### src/rtl/bus_arbiter.sv
// ============================================================================
// Module   : bus_arbiter
// Purpose  : Round-robin two-master arbiter sharing one data_bus access path.
// Revision : 1.0  initial release
// ============================================================================
`default_nettype none

module bus_arbiter #(
   parameter int MEM_LAT = 1
) (
   input  logic        clk,
   input  logic        rst,
   input  logic        m0_req,
   input  logic        m0_rw,
   input  logic [63:0] m0_addr,
   input  logic [63:0] m0_wdata,
   output logic        m0_ack,
   output logic [63:0] m0_rdata,
   output logic        m0_err,
   input  logic        m1_req,
   input  logic        m1_rw,
   input  logic [63:0] m1_addr,
   input  logic [63:0] m1_wdata,
   output logic        m1_ack,
   output logic [63:0] m1_rdata,
   output logic        m1_err,
   output logic        busy,
   output logic        bus_rw,
   output logic [63:0] bus_addr,
   output logic [63:0] bus_write,
   input  logic [63:0] bus_read,
   input  logic        bus_exception
);

   localparam logic [1:0] c_IDLE     = 2'd0;
   localparam logic [1:0] c_ACCESS   = 2'd1;
   localparam logic [1:0] c_RESP     = 2'd2;
   localparam logic [3:0] c_CNT_INIT = 4'(MEM_LAT - 1);

   logic [1:0]  r_state;
   logic        r_last;
   logic        r_win;
   logic        r_first;
   logic        r_rw;
   logic [3:0]  r_cnt;
   logic [63:0] r_addr;
   logic [63:0] r_wdata;
   logic [63:0] r_m0_rdata;
   logic [63:0] r_m1_rdata;
   logic        r_m0_err;
   logic        r_m1_err;

   logic        w_any_req;
   logic        w_pick;
   logic        w_access;

   // On a tie the master that did not win last time is served.
   assign w_any_req = m0_req | m1_req;
   assign w_pick    = (m0_req & m1_req) ? ~r_last : m1_req;
   assign w_access  = (r_state == c_ACCESS);

   always_ff @(posedge clk) begin
      if (rst) begin
         r_state    <= c_IDLE;
         r_last     <= 1'b1;
         r_win      <= 1'b0;
         r_first    <= 1'b0;
         r_rw       <= 1'b0;
         r_cnt      <= 4'd0;
         r_addr     <= 64'd0;
         r_wdata    <= 64'd0;
         r_m0_rdata <= 64'd0;
         r_m1_rdata <= 64'd0;
         r_m0_err   <= 1'b0;
         r_m1_err   <= 1'b0;
      end else begin
         case (r_state)
            c_IDLE: begin
               if (w_any_req) begin
                  r_win   <= w_pick;
                  r_last  <= w_pick;
                  r_rw    <= w_pick ? m1_rw    : m0_rw;
                  r_addr  <= w_pick ? m1_addr  : m0_addr;
                  r_wdata <= w_pick ? m1_wdata : m0_wdata;
                  r_cnt   <= c_CNT_INIT;
                  r_first <= 1'b1;
                  r_state <= c_ACCESS;
               end
            end
            c_ACCESS: begin
               r_first <= 1'b0;
               if (r_cnt != 4'd0) begin
                  r_cnt <= r_cnt - 4'd1;
               end else begin
                  if (r_win) begin
                     r_m1_rdata <= bus_read;
                     r_m1_err   <= bus_exception;
                  end else begin
                     r_m0_rdata <= bus_read;
                     r_m0_err   <= bus_exception;
                  end
                  r_state <= c_RESP;
               end
            end
            c_RESP: begin
               r_state <= c_IDLE;
            end
            default: begin
               r_state <= c_IDLE;
            end
         endcase
      end
   end

   // Write strobe only in the first access cycle: one write edge per transfer.
   assign bus_rw    = w_access & r_first & r_rw;
   assign bus_addr  = w_access ? r_addr  : 64'd0;
   assign bus_write = w_access ? r_wdata : 64'd0;

   assign busy      = (r_state != c_IDLE);
   assign m0_ack    = (r_state == c_RESP) & ~r_win;
   assign m1_ack    = (r_state == c_RESP) &  r_win;
   assign m0_rdata  = r_m0_rdata;
   assign m1_rdata  = r_m1_rdata;
   assign m0_err    = r_m0_err;
   assign m1_err    = r_m1_err;

endmodule

`default_nettype wire
### config.mk
export PLATFORM = ihp-sg13g2
export DESIGN_NAME = bus_arbiter
export DESIGN_NICKNAME = d
export VERILOG_FILES = /design/src/rtl/bus_arbiter.sv
export SDC_FILE = /design/constraint.sdc
export NUM_CORES = 1
export LEC_CHECK = 0
export CAP_MARGIN = 15
export CELL_PAD_IN_SITES_DETAIL_PLACEMENT = 1
export CELL_PAD_IN_SITES_GLOBAL_PLACEMENT = 1
export CORE_ASPECT_RATIO = 1.75
export CORE_UTILIZATION = 40
export DETAILED_ROUTE_END_ITERATION = 8
export DONT_BUFFER_PORTS = 1
export GPL_ROUTABILITY_DRIVEN = 1
export PLACE_DENSITY_LB_ADDON = 0.12
export SETUP_SLACK_MARGIN = 0.05
export SYNTH_ARGS = -nofsm -noshare
export SYNTH_HDL_FRONTEND = slang
export SYNTH_SLANG_ARGS = --single-unit
### constraint.sdc
create_clock -name clk -period 1 [get_ports clk]
set_input_delay 0.1 -clock clk [delete_from_list [all_inputs] [get_ports clk]]
set_output_delay 0.1 -clock clk [all_outputs]
set_load 0.02 [all_outputs]
==> results of run 1 <==
[state kept, by name, summed over array words and instances (netlist names)]
register and count:
r_win 1, r_last 1, m1_err 1, r_addr 64, r_rw 1, r_wdata 64
m0_rdata 64, m1_rdata 64, r_state 2, m0_err 1, r_first 1, r_cnt 4
[per-stage QoR]
step | setup slack, ps | power (mW) | cells | instance area (sq um) | utilization, %
finish | -407.7 | 35.54 | 2439 | 44390 | 76.25
global route | -447.3 | 36.12 | 2439 | 44390 | 76.25
CTS | -245.8 | 32.82 | 2373 | 41040 | 70.49
detailed placement | -211.6 | 19.48 | 1959 | 28440 | 48.84
global placement | -151.7 | 19.38 | 1958 | 28430 | 48.83
floorplan | -8.833 | 18.16 | 1755 | 25820 | -
[worst max-delay path, cell delays in order (launching register included)]
cell      delay [ps]
dfrbpq_2         190
buf_1             80
nor2_2            60
nand2b_2         120
buf_8            120
buf_16            90
buf_16            80
buf_2             90
buf_8             80
a221oi_1         280
[power breakdown]
part / total, mW / internal, mW / switching, mW
Sequential: 16.2 / 15.7 / 0.532
Combinational: 8.34 / 4.53 / 3.81
Clock: 11.0 / 7.14 / 3.86
[how the worst max path moves through the flow]
stage,endpoint,slack [ps],cells past startpoint
2_1_floorplan,m0_rdata[54],-9,8
3_5_place_dp,r_addr[15],-210,7
3_3_place_gp,r_addr[53],-150,6
5_1_grt,r_addr[25],-450,10
6_report,r_addr[55],-410,9
4_1_cts,bus_addr[3],-250,7
[logic make-up after synthesis]
family	Yosys count
flops	268
simple gates	551
compound gates	398
other cells	1
buf+inv	270
[synthesized netlist by cell type (3+ instances only)]
library cell / instances / area, sq um
a21oi_1: 263 / 2386
a221oi_1: 129 / 1872
buf_1: 66 / 479.0
buf_2: 46 / 417.3
buf_4: 12 / 174.2
buf_8: 13 / 306.6
dfrbpq_1: 268 / 13130
inv_1: 133 / 723.9
nand2_1: 392 / 2845
nand3_1: 3 / 27.22
nor2_1: 135 / 979.8
nor3_1: 5 / 45.36
o21ai_1: 3 / 27.22
[cell usage in the layout (no fill, tap or decap), drive strengths merged]
cell	count
buf	494
nand2	392
dlygate4sd3	325
tiehi	268
dfrbpq	268
a21oi	263
nor2	136
inv	134
a221oi	129
nor3	5
o21ai	3
nand3	3
nor4	3
nand2b	2
nand4	2
or2	2
nand3b	2
a21o	2
nor2b	2
and3	1
and2	1
a22oi	1
dlygate4sd1	1
[area by class of cell]
class | instances | area, sq um | share of cell area (%)
repair buffers | 771 | 16030 | 36.11
flip-flops and latches | 268 | 13130 | 29.59
multi-input cells | 949 | 10320 | 23.26
clock buffers | 49 | 2223 | 5.007
tie cells | 268 | 1945 | 4.382
inverters | 133 | 723.9 | 1.631
clock inverters | 1 | 10.89 | 0.02452
[routing by layer]
layer / routed length (um) / share of wire, %
Metal5: 517 / 0.42
Metal4: 10380 / 8.4
Metal3: 53380 / 43
Metal2: 58600 / 48
[timing repair]
action                                  4_1_cts  5_1_grt
hold buffers                                325        1
setup buffers                                42       79
endpoints found under the setup margin      394      397
pin swaps                                   254      104
endpoints found under the hold margin       260        1
gates resized for setup                     583      344
==> impl_metrics.env, run 1 <==
export IMPL_reg2reg_to="r_addr[55]"
export IMPL_clock_latency_ps=270
export IMPL_dieArea_sq_um=78040
export IMPL_timing_rr_start="r_state[0]"
export IMPL_htreeDepth=3
export IMPL_grt_busiest_layer="Metal2"
export IMPL_dp_hpwl_um=56160
export IMPL_relSlewSlack_pct=84.20
export IMPL_cts_made_buffers=43
export IMPL_drt_iter0_markers=1766
export IMPL_critical_path_startpoint_type="register"
export IMPL_drv_fanout=0
export IMPL_fill_cells=3115
export IMPL_critPathLaunch="r_state[0]"
export IMPL_die_y_um=356.7
export IMPL_violations="negative hold slack, negative setup slack"
export IMPL_drv_cap=0
export IMPL_synth_compound_area_share_pct=18.28
export IMPL_worstMarginPinSlew_ps=396.1
export IMPL_status="finished, violations left"
export IMPL_drv_slew=0
export IMPL_setup_viol=397
export IMPL_avgSynthCellArea_sq_um=15.89
export IMPL_grt_metal2_usage_pct=41.19
export IMPL_yosys_area_share_simple_pct=17.29
export IMPL_cp_data_required_time_ps=1070
export IMPL_finClkSkew_ps=8.526
export IMPL_clockBufferDepth=3
export IMPL_drive_above_1_share_pct=34.81
export IMPL_post_route_period_util_pct=140.8
export IMPL_rsz0062_at_grt="true"
export IMPL_vias=16479
export IMPL_portBuffers=0
export IMPL_use_metal3_pct=25.85
export IMPL_grt_pass1_vias=15850
export IMPL_worstSetupPathType="register to register"
export IMPL_cp_end_kind="register"
export IMPL_peakVddDrop_uv=15430
export IMPL_ant_nets=0
export IMPL_synth_area_mux_share_pct=0
export IMPL_reg2reg_slack_ps=-410
export IMPL_place_congestion=0.6375
export IMPL_holdPathEnd="r_wdata[21]"
export IMPL_netlist_area_sq_um=23650
export IMPL_antenna_cells=0
export IMPL_fin_crit_ps=1408
export IMPL_power_density_nw_per_um2=800.6
export IMPL_synth_xor_area_share_pct=0
export IMPL_p_leak_nw=1128
export IMPL_via_per_inst=6.756
export IMPL_whs_path_depth=1
export IMPL_wl_per_cell_um=50.38
export IMPL_synth_comb_area_leader="compound AO/OA/AOI/OAI gates"
export IMPL_drc=0
export IMPL_max_freq_mhz=710.4
export IMPL_die_w_um=218.8
export IMPL_fin_nets=2761
export IMPL_cts_tree="built"
export IMPL_critPathMaxFanout=6
export IMPL_metal4_usage_pct=1.096
export IMPL_track_usage_pct=16.65
export IMPL_std_cell_rows=84
export IMPL_cts_sinks=268
export IMPL_area_growth_pct=87.71
export IMPL_overflow=0
export IMPL_grt_max_degree=241
export IMPL_syn_inst=1488
export IMPL_hold_start="rst"
export IMPL_cp_arrival_ps=1480
export IMPL_yosysWarnings=1
export IMPL_io_pins=589
export IMPL_initial_core_util_pct=40.62
export IMPL_antenna_found_initial=0
export IMPL_ys_types=27
export IMPL_grt_pass1_wl_um=143300
export IMPL_tapCellCount=0
export IMPL_synth_flop_cell="dfrbpq_1"
export IMPL_cts_clk_slew_worst_paths_ps=30
export IMPL_rr_worst_depth=9
export IMPL_clock_root_buffer="buf_16"
export IMPL_routed_wl_um=122900
export IMPL_seq_area_frac_synth_pct=55.52
export IMPL_hold_violations=8
export IMPL_drt_first_pass_iters=5
export IMPL_core_area_sq_um=58220
export IMPL_setup_slack_ps=-407.7
export IMPL_ys_ff_latch=268
export IMPL_holdWs_ps=-58.41
export IMPL_setup_tns_ps=-78310
export IMPL_hp_class="input port to register"
Note: power is estimated with default switching activity, not from simulation.
==> run 2: changes to the inputs <==
--- a/config.mk
+++ b/config.mk
@@ -13,7 +13,7 @@
 export DETAILED_ROUTE_END_ITERATION = 8
 export DONT_BUFFER_PORTS = 1
 export GPL_ROUTABILITY_DRIVEN = 1
-export PLACE_DENSITY_LB_ADDON = 0.12
+export PLACE_DENSITY = 0.81
 export SETUP_SLACK_MARGIN = 0.05
 export SYNTH_ARGS = -nofsm -noshare
 export SYNTH_HDL_FRONTEND = slang
==> run 2 against run 1 <==
  * Clock skew up 1.2 ps
  * Clock-buffer cell count unchanged
  * Register-to-register slack worse by 40 ps
  * The flow still finishes with violations (negative hold slack, negative setup slack)
  * Highest routed layer unchanged
  * Critical path depth down 1
  * Non-clock buffer count down 51
  * Global-route usage up 1.8 points
==> impl_metrics.env, run 2 (synthesized netlist as in run 1, its figures left out) <==
export IMPL_status="finished, violations left"
export IMPL_violations="negative hold slack, negative setup slack"
export IMPL_clock_latency_ps=270
export IMPL_cts_tree="built"
export IMPL_via_per_inst=6.915
export IMPL_cp_top_family="buffers and inverters"
export IMPL_drt_first_pass_iters=5
export IMPL_io_pins=589
export IMPL_max_freq_mhz=689.2
export IMPL_std_cell_rows=84
export IMPL_dieArea_sq_um=78040
export IMPL_htreeDepth=3
export IMPL_core_area_sq_um=58220
export IMPL_portBuffers=0
export IMPL_drc=0
export IMPL_antenna_cells=0
export IMPL_crit_end="r_wdata[34]"
export IMPL_routed_wl_um=122500
export IMPL_final_cells=2388
export IMPL_setup_viol=396
export IMPL_die_w_um=218.8
export IMPL_rr_worst_depth=8
export IMPL_place_congestion=0.6932
export IMPL_dp_hpwl_um=57860
export IMPL_worst_path_stages=8
export IMPL_power_density_nw_per_um2=820.0
export IMPL_critPathMaxFanout=8
export IMPL_relSlewSlack_pct=84.02
export IMPL_cts_sinks=268
export IMPL_peakVddDrop_uv=31830
export IMPL_drv_cap=0
export IMPL_fin_area_sq_um=41770
export IMPL_initial_core_util_pct=40.62
export IMPL_timing_rr_start="r_state[0]"
export IMPL_clockBufferDepth=3
export IMPL_critPathLaunch="r_state[0]"
export IMPL_track_usage_pct=18.42
export IMPL_cp_buffers_inverters=5
export IMPL_layout_commonest_cell="dlygate4sd3_1"
export IMPL_fin_nets=2710
export IMPL_drv_slew=0
export IMPL_vias=16514
export IMPL_combPwrFrac_pct=20.6
export IMPL_cp_end_kind="register"
export IMPL_place_area_sq_um=28140
export IMPL_cp_cell_sequence="buf_2 > nor2_2 > nand2b_1 > buf_8 > buf_16 > buf_16 > buf_8 > a221oi_1"
export IMPL_switchingPower_mw=7.950
export IMPL_drv_fanout=0
export IMPL_tapCellCount=0
export IMPL_clock_root_buffer="buf_16"
export IMPL_p_int_mw=26.30
export IMPL_finClkSkew_ps=9.773
export IMPL_power_mw=34.26
export IMPL_antenna_found_initial=0
export IMPL_area_growth_pct=76.65
export IMPL_cts_made_buffers=43
export IMPL_ant_nets=0
export IMPL_drive_above_1_share_pct=34.92
export IMPL_p_seq_share_pct=47.4
export IMPL_critical_path_startpoint_type="register"
export IMPL_hold_violations=37
export IMPL_p_clk_share_pct=32.0
export IMPL_wl_per_cell_um=51.31
export IMPL_hp_class="input port to register"
export IMPL_holdWs_ps=-89.91
export IMPL_finish_utilization_pct=71.75
export IMPL_drt_iter0_markers=1766
export IMPL_crit_slowest_cell="a221oi_1"
export IMPL_fin_crit_ps=1451
export IMPL_cp_arrival_ps=1480
export IMPL_setup_slack_ps=-450.9
export IMPL_p_leak_nw=1220
export IMPL_reg2reg_to="r_wdata[34]"
export IMPL_cp_slowest_stage_delay_ps=350
export IMPL_reg2reg_slack_ps=-450
export IMPL_grt_max_degree=269
export IMPL_grt_pass1_wl_um=156000
export IMPL_p_sw_share_pct=23.21
export IMPL_die_y_um=356.7
export IMPL_most_common_layout_cells="320 x dlygate4sd3_1, 268 x tiehi, 266 x dfrbpq_1"
export IMPL_cts_clk_slew_worst_paths_ps=30
export IMPL_post_route_period_util_pct=145.1
export IMPL_worstSetupPathType="register to register"
export IMPL_worstMarginPinSlew_ps=400.6
export IMPL_dp_cells=1958
export IMPL_rsz0062_at_grt="true"
export IMPL_overflow=0
export IMPL_cp_data_required_time_ps=1030
export IMPL_grt_pass1_vias=16463
==> run 2: cell count changes in the layout (fill, tap and decap cells not counted), sizes merged <==
cell         delta
buf            -45
dlygate4sd3     -5
dlygate4sd1     -1
==> run 2: layout make-up <==
type                       count  area [sq um]
timing repair buffer         720         13430
inverter                     133         731.2
multi-input combinational    949         10300
fill                        3303         16450
clock buffer                  49          2223
tie                          268          1945
sequential                   268         13130
clock inverter                 1         10.89
==> run 2: worst min path at each step <==
stage / start / endpoint / slack (ps) / depth (start not counted)
final: rst / m1_rdata[19] / -90 / 1
after global routing: rst / m1_rdata[3] / -100 / 1
after CTS: rst / m1_rdata[6] / -70 / 1
after detailed placement: bus_read[10] / m1_rdata[10] / 210 / 2
after global placement: bus_read[10] / m1_rdata[10] / 200 / 2
after floorplan: bus_read[10] / m1_rdata[10] / 200 / 2
==> run 2: per-layer routing <==
| layer | GRT usage (%) | vias to the layer above | wire length, um |
|---|---|---|---|
| Metal1 | - | 6729 | - |
| Metal2 | 42.71 | 8380 | 54300 |
| Metal3 | 30.28 | 1349 | 56640 |
| Metal4 | 1.800 | 56 | 10800 |
| Metal5 | 0.2012 | - | 797 |
==> run 2: power by group through the flow <==
stage | clock (mW) | combinational, mW | sequential (mW)
floorplan | 0 | 2.11 | 16.0
global placement | 0 | 3.11 | 16.1
detailed placement | 0 | 3.22 | 16.2
CTS | 10.7 | 5.69 | 16.1
global route | 11.3 | 7.27 | 16.3
finish | 11.0 | 7.05 | 16.2
==> run 2: repair_timing <==
item,CTS,global route
setup buffers,34,29
endpoints found under the setup margin,397,399
resized for setup,635,144
hold buffers,319,1
hold endpoints to repair,260,47
pin swaps,248,116
==> run 2: metrics by stage <==
step,hold slack (ps),setup slack [ps],setup TNS [ps]
after floorplan,198.9,-8.833,-471.1
after global placement,203.4,-133.5,-14760
after CTS,-70.87,-269.2,-76950
after detailed placement,211.1,-149.5,-28420
after global routing,-101.5,-517.9,-130860
final,-89.91,-450.9,-94520
